===== src/rtl/rd_rob_pkg.sv =====
// Shared widths, response codes and entry type for the read reorder buffer.
// Optional feature macro used by rd_rob: RD_ROB_BYPASS_EN.
`ifndef TID_WIDTH
`define TID_WIDTH 3
`endif
`ifndef AXI_DATA_WIDTH
`define AXI_DATA_WIDTH 32
`endif
`ifndef AXI_ID_WIDTH
`define AXI_ID_WIDTH 4
`endif

package rd_rob_pkg;
    localparam int TID_W      = `TID_WIDTH;
    localparam int AXI_DATA_W = `AXI_DATA_WIDTH;
    localparam int AXI_ID_W   = `AXI_ID_WIDTH;

    localparam logic [1:0] RRESP_OKAY = 2'b00;

    typedef struct packed {
        logic [AXI_ID_W-1:0]   id;
        logic [AXI_DATA_W-1:0] data;
    } rob_entry_t;
endpackage


===== src/rtl/rd_rob_storage.sv =====
// Entry storage for rd_rob: ID/data arrays, hit and refill write ports,
// one read port at the head, and the per-entry filled bits.
module rd_rob_storage #(
    parameter int TID_WIDTH  = 3,
    parameter int DATA_WIDTH = 32,
    parameter int ID_WIDTH   = 4
) (
    input  logic                      clk,
    input  logic                      rst,
    input  logic                      alloc_en,
    input  logic [TID_WIDTH-1:0]      alloc_idx,
    input  logic [ID_WIDTH-1:0]       alloc_id,
    input  logic                      hit_en,
    input  logic [TID_WIDTH-1:0]      hit_idx,
    input  logic [DATA_WIDTH-1:0]     hit_data,
    input  logic                      refill_en,
    input  logic [TID_WIDTH-1:0]      refill_idx,
    input  logic [DATA_WIDTH-1:0]     refill_data,
    input  logic                      clr_en,
    input  logic [TID_WIDTH-1:0]      rd_idx,
    output logic [ID_WIDTH-1:0]       rd_id,
    output logic [DATA_WIDTH-1:0]     rd_data,
    output logic [2**TID_WIDTH-1:0]   filled
);
    localparam int DEPTH = 2**TID_WIDTH;

    logic [ID_WIDTH-1:0]   id_mem   [DEPTH];
    logic [DATA_WIDTH-1:0] data_mem [DEPTH];

    always_ff @(posedge clk) begin
        if (alloc_en)  id_mem[alloc_idx]    <= alloc_id;
        if (hit_en)    data_mem[hit_idx]    <= hit_data;
        if (refill_en) data_mem[refill_idx] <= refill_data;
    end

    // Clear and set never target the same entry: the top only enables
    // writes to allocated, unfilled entries that are not being retired.
    always_ff @(posedge clk) begin
        if (rst) begin
            filled <= '0;
        end else begin
            for (int i = 0; i < DEPTH; i++) begin
                if ((clr_en && rd_idx == TID_WIDTH'(i)) ||
                    (alloc_en && alloc_idx == TID_WIDTH'(i)))
                    filled[i] <= 1'b0;
                else if ((hit_en && hit_idx == TID_WIDTH'(i)) ||
                         (refill_en && refill_idx == TID_WIDTH'(i)))
                    filled[i] <= 1'b1;
            end
        end
    end

    assign rd_id   = id_mem[rd_idx];
    assign rd_data = data_mem[rd_idx];
endmodule


===== src/rtl/rd_rob.sv =====
// Read reorder buffer: hands out TIDs in order, accepts out-of-order hit and
// refill data, and returns AXI R beats in allocation order.
// Optional head-write bypass into the output slot: RD_ROB_BYPASS_EN.
module rd_rob
    import rd_rob_pkg::*;
#(
    parameter int TID_WIDTH  = TID_W,
    parameter int DATA_WIDTH = AXI_DATA_W,
    parameter int ID_WIDTH   = AXI_ID_W
) (
    input  logic                          clk,
    input  logic                          rst,
    input  logic                          alloc_valid_i,
    input  logic [ID_WIDTH-1:0]           alloc_id_i,
    output logic                          alloc_ready_o,
    output logic [TID_WIDTH-1:0]          alloc_tid_o,
    input  logic                          rob_wren_i,
    input  logic [TID_WIDTH+DATA_WIDTH-1:0] rob_data_i,
    output logic                          rob_afull_o,
    input  logic                          refill_valid_i,
    input  logic [TID_WIDTH-1:0]          refill_tid_i,
    input  logic [DATA_WIDTH-1:0]         refill_data_i,
    output logic                          refill_ready_o,
    output logic [ID_WIDTH-1:0]           rid_o,
    output logic [DATA_WIDTH-1:0]         rdata_o,
    output logic [1:0]                    rresp_o,
    output logic                          rlast_o,
    output logic                          rvalid_o,
    input  logic                          rready_i,
    output logic                          err_o
);
    localparam int DEPTH = 2**TID_WIDTH;

    logic [TID_WIDTH-1:0]  head, tail;
    logic [TID_WIDTH:0]    count;
    logic [DEPTH-1:0]      filled, allocated;
    logic [TID_WIDTH-1:0]  hit_tid;
    logic [DATA_WIDTH-1:0] hit_data;
    logic [ID_WIDTH-1:0]   rd_id;
    logic [DATA_WIDTH-1:0] rd_data;
    logic [TID_WIDTH:0]    pending;
    logic                  alloc_fire, same_tid, hit_ok, refill_ok, err_set;
    logic                  slot_free, load_norm, bypass, retire, hit_en, refill_en;
    logic [DATA_WIDTH-1:0] byp_data;

    assign {hit_tid, hit_data} = rob_data_i;

    assign alloc_ready_o  = (count < (TID_WIDTH+1)'(DEPTH));
    assign alloc_tid_o    = tail;
    assign refill_ready_o = 1'b1;
    assign alloc_fire     = alloc_valid_i & alloc_ready_o;

    // An entry is live when its distance from head is below count.
    always_comb begin
        allocated = '0;
        for (int i = 0; i < DEPTH; i++) begin
            logic [TID_WIDTH-1:0] offset;
            offset       = TID_WIDTH'(i) - head;
            allocated[i] = ({1'b0, offset} < count);
        end
    end

    always_comb begin
        pending = '0;
        for (int i = 0; i < DEPTH; i++)
            pending = pending + (TID_WIDTH+1)'(filled[i]);
    end

    assign same_tid  = rob_wren_i & refill_valid_i & (hit_tid == refill_tid_i);
    assign hit_ok    = rob_wren_i & allocated[hit_tid] & ~filled[hit_tid] & ~same_tid;
    assign refill_ok = refill_valid_i & allocated[refill_tid_i] & ~filled[refill_tid_i];
    assign err_set   = (rob_wren_i & (~allocated[hit_tid] | filled[hit_tid]))
                     | (refill_valid_i & (~allocated[refill_tid_i] | filled[refill_tid_i]))
                     | same_tid;

    assign slot_free = ~rvalid_o | rready_i;
    assign load_norm = slot_free & filled[head] & (count != '0);

`ifdef RD_ROB_BYPASS_EN
    logic byp_hit, byp_refill;
    assign byp_hit    = hit_ok & (hit_tid == head);
    assign byp_refill = refill_ok & (refill_tid_i == head);
    assign bypass     = slot_free & ~filled[head] & (byp_hit | byp_refill);
    assign byp_data   = byp_refill ? refill_data_i : hit_data;
`else
    assign bypass   = 1'b0;
    assign byp_data = '0;
`endif

    assign retire    = load_norm | bypass;
    assign hit_en    = hit_ok & ~(bypass & (hit_tid == head));
    assign refill_en = refill_ok & ~(bypass & (refill_tid_i == head));

    rd_rob_storage #(
        .TID_WIDTH  (TID_WIDTH),
        .DATA_WIDTH (DATA_WIDTH),
        .ID_WIDTH   (ID_WIDTH)
    ) u_storage (
        .clk         (clk),
        .rst         (rst),
        .alloc_en    (alloc_fire),
        .alloc_idx   (tail),
        .alloc_id    (alloc_id_i),
        .hit_en      (hit_en),
        .hit_idx     (hit_tid),
        .hit_data    (hit_data),
        .refill_en   (refill_en),
        .refill_idx  (refill_tid_i),
        .refill_data (refill_data_i),
        .clr_en      (retire),
        .rd_idx      (head),
        .rd_id       (rd_id),
        .rd_data     (rd_data),
        .filled      (filled)
    );

    always_ff @(posedge clk) begin
        if (rst) begin
            head        <= '0;
            tail        <= '0;
            count       <= '0;
            err_o       <= 1'b0;
            rob_afull_o <= 1'b0;
            rvalid_o    <= 1'b0;
            rid_o       <= '0;
            rdata_o     <= '0;
            rresp_o     <= '0;
            rlast_o     <= 1'b0;
        end else begin
            if (alloc_fire) tail <= tail + 1'b1;
            if (retire)     head <= head + 1'b1;
            count <= count + {{TID_WIDTH{1'b0}}, alloc_fire} - {{TID_WIDTH{1'b0}}, retire};
            if (err_set) err_o <= 1'b1;
            rob_afull_o <= (pending >= (TID_WIDTH+1)'(DEPTH-1));
            if (retire) begin
                rvalid_o <= 1'b1;
                rid_o    <= rd_id;
                rdata_o  <= bypass ? byp_data : rd_data;
                rresp_o  <= RRESP_OKAY;
                rlast_o  <= 1'b1;
            end else if (rready_i) begin
                rvalid_o <= 1'b0;
            end
        end
    end
endmodule


===== config.mk =====
export PLATFORM = asap7
export DESIGN_NAME = rd_rob
export DESIGN_NICKNAME = d
export VERILOG_FILES = /design/src/rtl/rd_rob_pkg.sv /design/src/rtl/rd_rob_storage.sv /design/src/rtl/rd_rob.sv
export SDC_FILE = /design/constraint.sdc
export NUM_CORES = 1
export LEC_CHECK = 0
export ABC_CLOCK_PERIOD_IN_PS = 330
export BUFFER_PORTS_ARGS = -buffer_cell BUFx2_ASAP7_75t_R
export CELL_PAD_IN_SITES_DETAIL_PLACEMENT = 1
export CELL_PAD_IN_SITES_GLOBAL_PLACEMENT = 1
export CORE_MARGIN = 1.2
export CORE_UTILIZATION = 50
export CORNER = BC
export CTS_BUF_LIST = BUFx8_ASAP7_75t_R
export CTS_CLUSTER_SIZE = 24
export DETAILED_ROUTE_END_ITERATION = 10
export GPL_TIMING_DRIVEN = 1
export PLACE_DENSITY = 0.88
export SYNTH_ARGS = -nofsm -noshare
export SYNTH_HDL_FRONTEND = slang
export SYNTH_SLANG_ARGS = --single-unit

===== constraint.sdc =====
# times in ps, capacitances in fF
create_clock -name clk -period 330 [get_ports clk]
set_clock_uncertainty 20 [all_clocks]
set_input_delay 66 -clock clk [delete_from_list [all_inputs] [get_ports clk]]
set_output_delay 66 -clock clk [all_outputs]
set_load 2 [all_outputs]

# After elaboration in Yosys (flattened, before gate mapping)
# Memories as Yosys holds them, arrays and structs flattened. A register that Yosys moved wholly into a read port is not among the register bits.
# Cells that the tools add are included.
[word_totals] out_inout_bits=47 input_bits=80 ram_bits=288 n_memories=2 reg_bits=22 word_cells=181
[mem_list] memory="u_storage.data_mem" depth=8 width=32 read_ports=1 rd_ports_with_merged_regs=1 wr=2 line_no="rd_rob_storage.sv:28" text="logic [DATA_WIDTH-1:0] data_mem [DEPTH];"
[mem_list] memory="u_storage.id_mem" depth=8 width=4 read_ports=1 rd_ports_with_merged_regs=1 wr=1 line_no="rd_rob_storage.sv:27" text="logic [ID_WIDTH-1:0] id_mem [DEPTH];"
[classes] bitwise=23 order_cmp=13 n_reduce_logical=62 n_addsub=19 eq_ne=29 muxes=18
[op_table] op="$eq 3x3->1 const B" n=16
[op_table] op="$logic_and 1x1->1" n=32
[op_table] op="$lt 3x4->1" n=8
[op_table] op="$eq 3x2->1 const B" n=8
[op_table] op="$add 4x1->4" n=5
[op_table] op="$logic_or 1x1->1" n=16
[op_table] op="$reduce_or 2->1" n=8
[op_table] op="$bmux 1 s3" n=5
[op_table] op="$mux 1" n=13
[op_table] op="$and 1x1->1" n=12
[op_table] op="$eq 3x1->1 const B" n=4
[op_table] op="$logic_not 3->1" n=4
[op_table] op="$lt 3x4->1 const B" n=3
[op_table] op="$sub 3x3->3 const A" n=4
[op_table] op="$add 3x1->3 const B" n=2
[op_table] op="$not 1->1" n=6
[op_table] op="$sub 1x3->3 const A" n=2
[op_table] op="$sub 2x3->3 const A" n=2
[op_table] op="$or 1x1->1" n=5
[op_table] op="$add 3x1->4" n=1
[op_table] op="$ge 4x3->1 const B" n=1
[op_table] op="$lt 4x4->1 const B" n=1
[op_table] op="$reduce_bool 4->1" n=1
[op_table] op="$sub 4x1->4" n=1
[op_table] op="4 further kinds" n=4

# Longest topological paths before layout
# Gate-level depths: netlist of run 1.
[logic_depth] depth_word=9 mapped_depth=13 mapped_depth_nobuf=11

# Modules after synthesis
# Synthesis of run 1 repeated with hierarchy kept, for this count alone.
[hier_totals] hier_cells=2382 area_unflattened_um2=298.351
[by_module_without_submodules] module="rd_rob_storage" instances=1 seq_area_each_um2=86.314 cells_each=2013 area_per_inst_um2=254.815
[by_module_without_submodules] module="rd_rob" instances=1 seq_area_each_um2=14.580 cells_each=369 area_per_inst_um2=43.536

# Least setup slack after synthesis of run 1
# Ideal clock, no wire load.
[synth_timing] path_type="input -> register" from="input port refill_tid_i[0]" to="memory u_storage.data_mem[7][0]" t_arrival_ps=286.8 setup_slack_ps=8.0 required_time_ps=294.8 stages=11 n_path_buf=4 setup_time_ps=15.2 path_cell_list="BUFx2 -> OA211x2 -> OR3x1 -> OR3x1 -> AOI211x1 -> BUFx4f -> BUFx3 -> BUFx2 -> OA211x2 -> AO21x1 -> AO21x1"
[synth_rtl] element="start, declared" line_no="rd_rob.sv:21" text="input logic [TID_WIDTH-1:0] refill_tid_i,"
[synth_rtl] element="end, declared" line_no="rd_rob_storage.sv:28"

# Worst setup path after layout of run 1
[layout_timing] from="register head[1]" to="register rdata_o[19], read port of u_storage.data_mem"
[layout_via] elab_chain_len=4
[layout_rtl] element="start, declared" line_no="rd_rob.sv:34" text="logic [TID_WIDTH-1:0] head, tail;"
[layout_rtl] element="start signal, assigned" line_no="rd_rob.sv:131" text="if (retire) head <= head + 1'b1;"
[layout_rtl] element="$bmux 1 s3" line_no="rd_rob.sv:77" text="assign load_norm = slot_free & filled[head] & (count != '0);"
[layout_rtl] element="$mux 1 (implied by the code)" line_no="rd_rob.sv:77"
[layout_rtl] element="$and 1x1->1 (2 in a row)" line_no="rd_rob.sv:77"
[layout_rtl] element="end, declared" line_no="rd_rob.sv:25" text="output logic [DATA_WIDTH-1:0] rdata_o,"
# Several ways; a longest one is shown, not always the timed one. The select of a mux whose other input is x is not followed.
# A chain may end at the register's enable or synchronous reset.

==> results of run 1 <==
## cells in the mapped netlist, drive strengths merged, types with 2 or more instances
cell type and number:
DFFHQN 346, AO221 3, AOI211 4, FA 3, OR3 85, XOR2 2
AND3 16, OA211 711, INV 338, XNOR2 11, AO21 580, OAI21 19
AND4 6, AOI21 3, NAND2 172, MAJ 2, OR2 4, BUF 307
OA221 2, OR4 8, OA22 2, OR5 2, NOR2 35, AND2 21
OA21 25, AND5 5
## worst reg2reg max path: cells and delay by family, from the launching register on
family	cells	stage delay [ps]
buffers and inverters	3	63
and+or+nand+nor	1	25
DFF	1	59
AOI/OAI and AO/OA	3	176
## state kept, by name (all words and copies together) (netlist names)
name                cells
alloc_tid_o             3
count                   4
err_o                   1
head                    3
rdata_o                32
rid_o                   4
rlast_o                 1
rob_afull_o             1
rvalid_o                1
u_storage.data_mem    256
u_storage.filled        8
u_storage.id_mem       32
## worst paths after layout
check	to	cells after the start
max	rdata_o[19]$_SDFFE_PP0P_	7
min	rvalid_o$_SDFFE_PP0P_	3
max reg2reg	rdata_o[19]$_SDFFE_PP0P_	7
min reg2reg	u_storage.id_mem[6][2]$_DFFE_PP_	2
## placed cells by master (no fill, tap or decap), types with 4 or more instances in the layout
| cell | n |
|---|---|
| AOI211x1 | 4 |
| AND3x1 | 15 |
| OA21x2 | 25 |
| OR4x1 | 8 |
| BUFx2 | 124 |
| BUFx8 | 49 |
| XNOR2x2 | 11 |
| NOR2x1 | 35 |
| OA211x2 | 711 |
| OR2x2 | 4 |
| AND5x1 | 5 |
| BUFx6f | 60 |
| OR3x1 | 85 |
| AO21x1 | 578 |
| OAI21x1 | 19 |
| AND2x2 | 20 |
| INVx2 | 5 |
| NAND2x1 | 172 |
| DFFHQNx1 | 344 |
| BUFx4f | 6 |
| AND4x1 | 6 |
| BUFx3 | 110 |
| INVx1 | 357 |
## layout make-up
type                       count  share of cell area [%]
inverter                     338                    4.40
tap                          184                    1.60
clock buffer                  49                    2.55
multi-input combinational   1725                    52.3
clock inverter                25                   0.351
tie                            3                  0.0390
sequential                   346                    30.0
timing repair buffer         305                    8.72
## metrics by stage
stage,setup WS [ps],area [sq um],util (%)
finish,-19.3,336,54.0
global route,-13.5,336,54.0
CTS,-3.16,335,53.8
detailed placement,-17.9,325,52.2
global placement,-14.6,325,52.2
floorplan,7.97,316,-
## cell families (layout without fill, tap and decap cells)
logic type	count (synthesis)	after routing	share of synthesized area (%)
AO/OA/AOI/OAI	1352	1352	44.7
XOR/XNOR	13	13	0.665
adder cells (fa/ha/maj)	5	5	0.277
buffers and inverters	645	717	12.3
flip-flops	346	346	32.0
other	2	3	0.0277
AND/OR/NAND/NOR	355	355	10.0
## per-layer routing
layer  up-vias  track usage (%)  wire length [um]  part of all wire [%]
M5           0             3.52               338                   3.5
M4         293             3.16              1410                    15
M1        9846                -                 -                     -
M3        2465             31.9              4890                    51
M6           0                0                 0                     0
M7           -                0                 0                     0
M2       15100             32.5              3030                    31
## repair_timing
item                                   CTS  global route
cloned                                   0             1
setup endpoints to repair              169           274
setup buffers                            2             3
gates resized for setup                  3            26
pin swaps                                0            14
endpoints found under the hold margin    1             0
hold buffers                             1             0
## power breakdown
| part | leakage, uW | internal [uW] | switching (uW) |
|---|---|---|---|
| clock network | 0.00796 | 686 | 605 |
| logic | 0.165 | 1440 | 954 |
| registers | 0.0547 | 2580 | 301 |
==> impl_results.rst, run 1 <==
.. list-table::
   :header-rows: 1

   * - Metric
     - Value
   * - Data arrival time at the worst-slack endpoint
     - 391 ps
   * - Diodes inserted
     - 0
   * - Final cycle utilization of the critical path
     - 106%
   * - Post-Synthesis Cell Area
     - 316 sq um
   * - Period minus WS final
     - 349 ps
   * - Critical-path cell with the highest stage delay
     - DFFHQNx3
   * - CP startpoint kind
     - flip-flop
   * - Count of unresolved DRC violations after routing
     - 0
   * - Initial core utilization
     - 50.7%
   * - Router iterations before antenna repair
     - 5
   * - Number of clock buffers inserted by TritonCTS
     - 43
   * - Routed via count divided by cell count
     - 9.32
   * - Total negative slack
     - -2148 ps
   * - Total instance count after detailed placement
     - 2894
   * - Yosys top cell area share
     - 32.0%
   * - Total area of multi-input combinational cells
     - 176 sq um
   * - Source-to-sink clock delay at the later pin of the worst-skew pair
     - 68 ps
   * - Category of the critical setup timing path
     - flip-flop to flip-flop
   * - Headroom to the max-slew limit
     - 27.7%
   * - Sequential area share after synthesis
     - 32.0%
   * - Peak ir drop on the vdd network
     - 6.99 mV
   * - Main flop type after synthesis
     - DFFHQNx1
   * - First DRT Iteration DRCs
     - 771
   * - GR Overflow Total
     - 0
   * - Area Overhead vs Synth
     - 6.52%
   * - Detail Placement HPWL
     - 6360 um
   * - Status
     - finished, violations left
   * - Number of nets in the layout
     - 2845
   * - Y dimension of the die
     - 27.5 um
   * - Chip Width
     - 27.5 um
   * - Required time reported for the critical path endpoint
     - 371 ps
   * - Final RePlAce weighted congestion
     - 0.595
   * - Post-synth top area cell
     - DFFHQNx1
   * - Setup ws final
     - -19.3 ps
   * - Non-filler instance count after layout
     - 2975
   * - Routed wire length per instance
     - 3.25 um
   * - FF/Latch Area
     - 101 sq um
   * - Worst path top cell family by delay
     - compound AO/OA/AOI/OAI gates
   * - Critical Path Sink Type
     - flip-flop
   * - Maximum cell stage delay along the critical path
     - 59 ps
   * - Crit-path cells
     - BUFx3 -> BUFx3 -> BUFx10 -> OA211x2 -> OR3x1 -> AO21x1 -> OA211x2
   * - Violated checks
     - setup timing
   * - Average size of a mapped cell
     - 0.116 sq um
   * - Sum of internal, switching and leakage power
     - 6560 uW
   * - Max-slew violations
     - 0
   * - Fillers
     - 4428
   * - Clock tree root driver cell
     - BUFx8
   * - Core footprint
     - 622 sq um
   * - Hold violation count in the final report
     - 0
   * - TritonCTS clock tree
     - built
   * - Number of global-route vias before repair
     - 25100
   * - Count of final setup violators
     - 261
   * - H-tree depth reported by CTS
     - 2
   * - Post-synthesis cell type count
     - 39
   * - Tightest Hold Check Type
     - primary input to flip-flop
   * - Wire length of the first global-routing pass
     - 14300 um
   * - Worst reg-to-reg setup slack
     - -19 ps
   * - Buffering stage count on the worst path with inverters included
     - 3
   * - Largest net degree at the start of global routing
     - 101
   * - I/O pin count
     - 127
   * - MaxCap Viol Count
     - 0
   * - Share of cells above drive strength 1
     - 41.0%
   * - Power Dens Cells
     - 19500 nW/um^2
   * - Clk pin slew, worst setup/hold paths
     - 11 ps
   * - Std-Cell Rows
     - 92
   * - Launching instance or port of the critical path
     - head[1]$_SDFFE_PP0P_
   * - Overall via count from detail_route
     - 27700
   * - Worst reg2reg path startpoint
     - head[1]$_SDFFE_PP0P_
   * - Number of instances in the synthesized netlist
     - 2718
   * - Port buffer count
     - 123
   * - Post-Route WL
     - 9670 um
   * - Number of routed nets with antenna violations
     - 0
   * - Overall global routing resource usage
     - 14.7%
   * - Post-synthesis sequential element count
     - 346
   * - Area enclosed by the die boundary
     - 758 sq um
   * - Worst slack on hold paths
     - 2.35 ps
   * - Transition time of the tightest slew-check pin
     - 231 ps
   * - Max Fanout on Critical Path
     - 86
   * - Async S/R FF share, synth
     - 0%
   * - Leakage
     - 0.227 uW
   * - Maximum achievable frequency
     - 2.86 GHz
   * - Synth top area cells
     - DFFHQNx1 32%, OA211x2 26%, AO21x1 16%
   * - Total number of yosys warnings
     - 1
   * - RSZ-0062 raised after global routing
     - yes
   * - Max Buffers Root-to-Sink
     - 3
   * - Launch instance of the worst min-delay path
     - rready_i
   * - Total number of clock tree sinks
     - 346
No activity file was read; power rests on OpenSTA's default activity.
==> run 2, diff against run 1 <==
Settings changed: PLACE_DENSITY 0.88 to 0.95.
==> impl_results.rst, run 2 (synthesized netlist as in run 1, its figures left out) <==
.. list-table::
   :header-rows: 1

   * - Metric
     - Value
   * - Worst reg2reg path startpoint
     - head[1]$_SDFFE_PP0P_ (unchanged)
   * - RSZ-0062 raised after global routing
     - yes (unchanged)
   * - Sum of internal, switching and leakage power
     - 6860 uW (was 6560 uW)
   * - Cell count of the worst reg-to-reg path
     - 14 (was 7)
   * - Worst slack on hold paths
     - 3.57 ps (was 2.35 ps)
   * - Min-Delay Path Depth
     - 2 (was 3)
   * - Std-Cell Rows
     - 92 (unchanged)
   * - Launching instance or port of the critical path
     - head[1]$_SDFFE_PP0P_ (unchanged)
   * - Clock tree root driver cell
     - BUFx8 (unchanged)
   * - Number of routed nets with antenna violations
     - 0 (unchanged)
   * - Non-filler instance count after layout
     - 3045 (was 2975)
   * - Routed wire length per instance
     - 3.83 um (was 3.25 um)
   * - Worst reg-to-reg setup slack
     - -25 ps (was -19 ps)
   * - Final std cell area, no fill
     - 349 sq um (was 336 sq um)
   * - Chip Width
     - 27.5 um (unchanged)
   * - Initial core utilization
     - 50.7% (unchanged)
   * - Max-slew violations
     - 0 (unchanged)
   * - MaxCap Viol Count
     - 0 (unchanged)
   * - R2R Path End
     - u_storage.data_mem[4][10]$_DFFE_PP_ (was rdata_o[19]$_SDFFE_PP0P_)
   * - Final RePlAce weighted congestion
     - 0.593 (was 0.595)
   * - Category of the critical setup timing path
     - flip-flop to flip-flop (unchanged)
   * - Launch instance of the worst min-delay path
     - alloc_id_i[1] (was rready_i)
   * - Largest net degree at the start of global routing
     - 76 (was 101)
   * - M2 Routed Length
     - 3120 um (was 3030 um)
   * - Setup ws final
     - -25.3 ps (was -19.3 ps)
   * - Router iterations before antenna repair
     - 5 (unchanged)
   * - Standard cell area after detailed placement
     - 326 sq um (was 325 sq um)
   * - Sink of the worst hold path
     - u_storage.id_mem[3][1]$_DFFE_PP_ (was rvalid_o$_SDFFE_PP0P_)
   * - Period minus WS final
     - 355 ps (was 349 ps)
   * - Commonest non-fill, non-tap cell in the layout
     - OA211x2 (unchanged)
   * - TritonCTS clock tree
     - built (unchanged)
   * - Leakage
     - 0.247 uW (was 0.227 uW)
   * - Number of clock buffers inserted by TritonCTS
     - 42 (was 43)
   * - Total instance count after detailed placement
     - 2906 (was 2894)
   * - Total number of clock tree sinks
     - 346 (unchanged)
   * - Area Overhead vs Synth
     - 10.7% (was 6.52%)
   * - Critical Path Sink Type
     - flip-flop (unchanged)
   * - Uppermost signal routing layer after detailed routing
     - M7 (was M5)
   * - Detail Placement HPWL
     - 6630 um (was 6360 um)
   * - Final cycle utilization of the critical path
     - 108% (was 106%)
   * - Most flops, register
     - u_storage.data_mem (unchanged)
   * - Peak ir drop on the vdd network
     - 6.21 mV (was 6.99 mV)
   * - Overall via count from detail_route
     - 29800 (was 27700)
   * - First DRT Iteration DRCs
     - 1089 (was 771)
   * - Area enclosed by the die boundary
     - 758 sq um (unchanged)
   * - Status
     - finished, violations left (unchanged)
   * - Share of cells above drive strength 1
     - 42.6% (was 41.0%)
   * - GR Overflow Total
     - 0 (unchanged)
   * - Wire length of the first global-routing pass
     - 14900 um (was 14300 um)
   * - Routed via count divided by cell count
     - 9.80 (was 9.32)
   * - Data arrival time at the worst-slack endpoint
     - 392 ps (was 391 ps)
   * - Violated checks
     - setup timing (unchanged)
   * - Routed length on M4
     - 1990 um (was 1410 um)
   * - Total M3 wirelength after detailed routing
     - 5760 um (was 4890 um)
   * - Maximum achievable frequency
     - 2.81 GHz (was 2.86 GHz)
   * - Transition time of the tightest slew-check pin
     - 178 ps (was 231 ps)
   * - Y dimension of the die
     - 27.5 um (unchanged)
   * - Power Dens Cells
     - 19600 nW/um^2 (was 19500 nW/um^2)
   * - Commonest cells after routing, fill and taps aside
     - 711 x OA211x2, 580 x AO21x1, 349 x INVx1, 345 x DFFHQNx1, 172 x NAND2x1 (was 711 x OA211x2, 578 x AO21x1, 357 x INVx1, 344 x DFFHQNx1, 172 x NAND2x1)
   * - Diodes inserted
     - 0 (unchanged)
   * - Clk pin slew, worst setup/hold paths
     - 12 ps (was 11 ps)
   * - Largest registers
     - u_storage.data_mem (256), rdata_o (32), u_storage.id_mem (32) (unchanged)
   * - Max Buffers Root-to-Sink
     - 3 (unchanged)
   * - Hold violation count in the final report
     - 0 (unchanged)
   * - Required time reported for the critical path endpoint
     - 367 ps (was 371 ps)
   * - Count of final setup violators
     - 282 (was 261)
   * - I/O pin count
     - 127 (unchanged)
   * - H-tree depth reported by CTS
     - 2 (unchanged)
   * - Max Fanout on Critical Path
     - 19 (was 86)
   * - Port buffer count
     - 123 (unchanged)
   * - Fillers
     - 4349 (was 4428)
   * - Source-to-sink clock delay at the later pin of the worst-skew pair
     - 69 ps (was 68 ps)
   * - Core footprint
     - 622 sq um (unchanged)
   * - Number of global-route vias before repair
     - 25800 (was 25100)
   * - Headroom to the max-slew limit
     - 44.4% (was 27.7%)
   * - Number of nets in the layout
     - 2914 (was 2845)
   * - Overall global routing resource usage
     - 15.3% (was 14.7%)
   * - Count of unresolved DRC violations after routing
     - 0 (unchanged)
   * - Post-Route WL
     - 11700 um (was 9670 um)
   * - CP startpoint kind
     - flip-flop (unchanged)
   * - Tightest Hold Check Type
     - primary input to flip-flop (unchanged)
   * - Flip-flop count of the largest register, all copies and words added
     - 256 (unchanged)
-- run 2: per-layer routing --
| metal | vias to the layer above | GRT usage [%] |
|---|---|---|
| M4 | 611 | 4.56 |
| M2 | 15800 | 31.8 |
| M3 | 3433 | 33.3 |
| M5 | 25 | 4.75 |
| M7 | - | 0 |
| M1 | 9987 | - |
| M6 | 8 | 0 |
-- run 2: how the worst max path moves through the flow --
| stage | endpoint | slack (ps) | cells after the start |
|---|---|---|---|
| after floorplan | u_storage.data_mem[7][0]$_DFFE_PP_ | 8 | 11 |
| after global placement | u_storage.filled[3]$_SDFFE_PP0P_ | -9 | 12 |
| after detailed placement | u_storage.data_mem[5][1]$_DFFE_PP_ | -14 | 12 |
| final | u_storage.data_mem[4][10]$_DFFE_PP_ | -25 | 14 |
| after CTS | u_storage.data_mem[5][6]$_DFFE_PP_ | -3 | 11 |
| after global routing | u_storage.data_mem[5][8]$_DFFE_PP_ | -24 | 14 |
-- run 2: critical path: stages, from the launching register on --
cell and delay [ps]:
DFFHQNx3 49, BUFx6f 17, XOR2x1 23, NOR2x1 16, BUFx3 18, OA211x2 22, OR3x1 23, AOI211x1 14
BUFx6f 19, BUFx3 20, BUFx6f 15, BUFx6f 18, OA211x2 23, AO21x1 14, AO21x1 16
-- run 2: repair_timing --
action                                  in CTS  in global routing
endpoints found under the setup margin     199                276
pin swaps                                    7                 28
hold endpoints to repair                     7                  0
gates resized for setup                     15                127
cloned                                       4                 23
hold buffers                                 4                  0
setup buffers                                6                 29
-- run 2: layout make-up --
type	count	area [sq um]	share of cell area, %
Multi-Input combinational cell	1726	176	50.4
Timing Repair Buffer	374	41.5	11.9
Clock inverter	20	1.06	0.305
Inverter	338	14.8	4.24
Sequential cell	346	101	28.9
Clock buffer	54	9.45	2.70
Tie cell	3	0.131	0.0376
Tap cell	184	5.37	1.54
-- run 2: stage by stage --
stage	setup TNS (ps)	util, %	worst slack (ps)
6_report	-3991	56.1	-25.3
5_1_grt	-4021	56.1	-24.0
4_1_cts	-147	54.4	-3.19
3_5_place_dp	-1347	52.5	-14.2
3_3_place_gp	-402	52.5	-8.53
2_1_floorplan	0	-	7.97
-- run 2: where the power goes --
part / switching (uW) / internal [uW]
registers: 327 / 2580
clock network: 638 / 752
logic: 1070 / 1500
total: 2030 / 4830
==> run 3, diff against run 2 <==
Settings changed: ABC_CLOCK_PERIOD_IN_PS 330 to 375, SLEW_MARGIN from default to 20.
Clock period 330 ps to 375 ps, I/O delays scaled along.
==> impl_results.rst, run 3 (synthesized netlist as in run 1, its figures left out) <==
.. list-table::
   :header-rows: 1

   * - Metric
     - Value
   * - Source-to-sink clock delay at the later pin of the worst-skew pair
     - 67 ps (was 69 ps)
   * - Maximum cell stage delay along the critical path
     - 59 ps (was 49 ps)
   * - Crit-path cells
     - XOR2x1 -> NOR2x1 -> OA211x2 -> OA211x2 -> OR5x1 -> OA22x2 -> BUFx24 -> OA211x2 -> AO21x1 (was BUFx6f -> XOR2x1 -> NOR2x1 -> BUFx3 -> OA211x2 -> OR3x1 -> AOI211x1 -> BUFx6f -> BUFx3 -> BUFx6f -> BUFx6f -> OA211x2 -> AO21x1 -> AO21x1)
   * - Clock tree root driver cell
     - BUFx8 (unchanged)
   * - Number of routed nets with antenna violations
     - 0 (unchanged)
   * - Critical-path cell with the highest stage delay
     - DFFHQNx3 (unchanged)
   * - First DRT Iteration DRCs
     - 927 (was 1089)
   * - R2R Path End
     - u_storage.data_mem[5][15]$_DFFE_PP_ (was u_storage.data_mem[4][10]$_DFFE_PP_)
   * - Headroom to the max-slew limit
     - 45.4% (was 44.4%)
   * - Chip Width
     - 27.5 um (unchanged)
   * - Port buffer count
     - 123 (unchanged)
   * - Worst reg-to-reg setup slack
     - -4 ps (was -25 ps)
   * - Required time reported for the critical path endpoint
     - 417 ps (was 367 ps)
   * - Post-Route WL
     - 9560 um (was 11700 um)
   * - I/O pin count
     - 127 (unchanged)
   * - Area Overhead vs Synth
     - 4.20% (was 10.7%)
   * - RSZ-0062 raised after global routing
     - no (was yes)
   * - H-tree depth reported by CTS
     - 2 (unchanged)
   * - Data arrival time at the worst-slack endpoint
     - 420 ps (was 392 ps)
   * - Transition time of the tightest slew-check pin
     - 175 ps (was 178 ps)
   * - Status
     - finished, violations left (unchanged)
   * - Count of final setup violators
     - 24 (was 282)
   * - Y dimension of the die
     - 27.5 um (unchanged)
   * - Number of clock buffers inserted by TritonCTS
     - 42 (unchanged)
   * - Most frequent CP cell
     - OA211x2 (was BUFx6f)
   * - Number of global-route vias before repair
     - 24900 (was 25800)
   * - TritonCTS clock tree
     - built (unchanged)
   * - MaxCap Viol Count
     - 0 (unchanged)
   * - Peak ir drop on the vdd network
     - 4.68 mV (was 6.21 mV)
   * - Largest registers
     - u_storage.data_mem (256), rdata_o (32), u_storage.id_mem (32) (unchanged)
   * - Clk pin slew, worst setup/hold paths
     - 12 ps (about the same)
   * - Detail Placement HPWL
     - 6200 um (was 6630 um)
   * - Overall via count from detail_route
     - 27700 (was 29800)
   * - Worst reg2reg path startpoint
     - head[1]$_SDFFE_PP0P_ (unchanged)
   * - Final RePlAce weighted congestion
     - 0.585 (was 0.593)
   * - Most flops, register
     - u_storage.data_mem (unchanged)
   * - Diodes inserted
     - 0 (unchanged)
   * - Min-Delay Path Depth
     - 2 (unchanged)
   * - Overall global routing resource usage
     - 14.5% (was 15.3%)
   * - Setup ws final
     - -3.56 ps (was -25.3 ps)
   * - Maximum achievable frequency
     - 2.64 GHz (was 2.81 GHz)
   * - Routed wire length per instance
     - 3.29 um (was 3.83 um)
   * - Violated checks
     - setup timing (unchanged)
   * - Share of cells above drive strength 1
     - 39.6% (was 42.6%)
   * - Cell count of the worst reg-to-reg path
     - 9 (was 14)
   * - CP startpoint kind
     - flip-flop (unchanged)
   * - Area enclosed by the die boundary
     - 758 sq um (unchanged)
   * - Initial core utilization
     - 50.7% (unchanged)
   * - Period minus WS final
     - 379 ps (was 355 ps)
   * - Hold buffer count at cts
     - 0 (was 4)
   * - Std-Cell Rows
     - 92 (unchanged)
   * - Flip-flop count of the largest register, all copies and words added
     - 256 (unchanged)
   * - Tightest Hold Check Type
     - primary input to flip-flop (unchanged)
   * - Number of nets in the layout
     - 2778 (was 2914)
   * - Router iterations before antenna repair
     - 5 (unchanged)
   * - Routed via count divided by cell count
     - 9.55 (was 9.80)
   * - Wire length of the first global-routing pass
     - 14200 um (was 14900 um)
   * - Count of unresolved DRC violations after routing
     - 0 (unchanged)
   * - Critical Path Sink Type
     - flip-flop (unchanged)
   * - Max Buffers Root-to-Sink
     - 3 (unchanged)
   * - Total number of clock tree sinks
     - 346 (unchanged)
   * - Category of the critical setup timing path
     - flip-flop to flip-flop (unchanged)
   * - Depth of the critical timing path with buffers and inverters included
     - 9 (was 14)
   * - Core utilization of the finished layout
     - 52.8% (was 56.1%)
   * - Launch instance of the worst min-delay path
     - rst (was alloc_id_i[1])
   * - Commonest non-fill, non-tap cell in the layout
     - OA211x2 (unchanged)
   * - Largest net degree at the start of global routing
     - 85 (was 76)
   * - Max-slew violations
     - 0 (unchanged)
   * - Leakage
     - 0.217 uW (was 0.247 uW)
   * - Max Fanout on Critical Path
     - 84 (was 19)
   * - Sink of the worst hold path
     - count[3]$_SDFF_PP0_ (was u_storage.id_mem[3][1]$_DFFE_PP_)
   * - Core footprint
     - 622 sq um (unchanged)
   * - Hold violation count in the final report
     - 0 (unchanged)
   * - Post-Place Worst Slack
     - 4.50 ps (was -14.2 ps)
   * - GR Overflow Total
     - 0 (unchanged)
   * - Power Dens Cells
     - 17500 nW/um^2 (was 19600 nW/um^2)
   * - Worst path top cell family by delay
     - compound AO/OA/AOI/OAI gates (was buffers and inverters)
   * - Final cycle utilization of the critical path
     - 101% (was 108%)
   * - Sum of internal, switching and leakage power
     - 5760 uW (was 6860 uW)
   * - Buffering stage count on the worst path with inverters included
     - 1 (was 6)
   * - Commonest cells after routing, fill and taps aside
     - 711 x OA211x2, 580 x AO21x1, 350 x INVx1, 344 x DFFHQNx1, 172 x NAND2x1 (was 711 x OA211x2, 580 x AO21x1, 349 x INVx1, 345 x DFFHQNx1, 172 x NAND2x1)
run 3: power breakdown:
group	switching [uW]	internal, uW
clock network	523	644
logic	833	1230
registers	262	2270
run 3: metrics by stage:
step	area (sq um)	hold slack (ps)	cells	TNS (ps)
after detailed placement	319	25.4	2832	0
after global routing	329	8.90	2902	0
final	329	11.8	2902	-44.0
after CTS	329	6.68	2899	0
after global placement	319	25.0	2832	0
after floorplan	316	24.1	2719	0
run 3: metal layers:
| layer | track usage [%] | up-vias | routed length (um) |
|---|---|---|---|
| M1 | - | 9706 | - |
| M2 | 31.5 | 15100 | 2920 |
| M3 | 31.1 | 2571 | 4800 |
| M4 | 4.01 | 314 | 1450 |
| M5 | 3.66 | 2 | 381 |
| M6 | 0 | 0 | 5 |
| M7 | 0 | - | 0 |
run 3: final cells by class:
class | instances | area (sq um)
Fill cell | 4329 | 294
Multi-Input combinational cell | 1725 | 176
Sequential cell | 346 | 101
Timing Repair Buffer | 239 | 21.9
Inverter | 338 | 14.8
Clock buffer | 53 | 9.27
Tap cell | 184 | 5.37
Clock inverter | 14 | 0.642
Tie cell | 3 | 0.131
run 3: worst reg2reg max path, stage delays in order (launching register included):
cell and delay [ps]:
DFFHQNx3 59, XOR2x1 30, NOR2x1 19, OA211x2 27
OA211x2 22, OR5x1 33, OA22x2 37, BUFx24 39
OA211x2 72, AO21x1 16
run 3: worst max-delay path by stage:
stage,startpoint,end
final,head[1]$_SDFFE_PP0P_,u_storage.data_mem[5][15]$_DFFE_PP_
after detailed placement,refill_tid_i[0],u_storage.data_mem[4][13]$_DFFE_PP_
after CTS,head[1]$_SDFFE_PP0P_,u_storage.data_mem[1][18]$_DFFE_PP_
after floorplan,refill_tid_i[0],u_storage.data_mem[7][0]$_DFFE_PP_
after global routing,head[1]$_SDFFE_PP0P_,u_storage.data_mem[6][18]$_DFFE_PP_
after global placement,refill_tid_i[0],u_storage.data_mem[4][13]$_DFFE_PP_
run 3: what timing repair did:
item,in CTS,in global routing
resized for setup,0,1
endpoints found under the setup margin,0,115
setup buffers,0,3
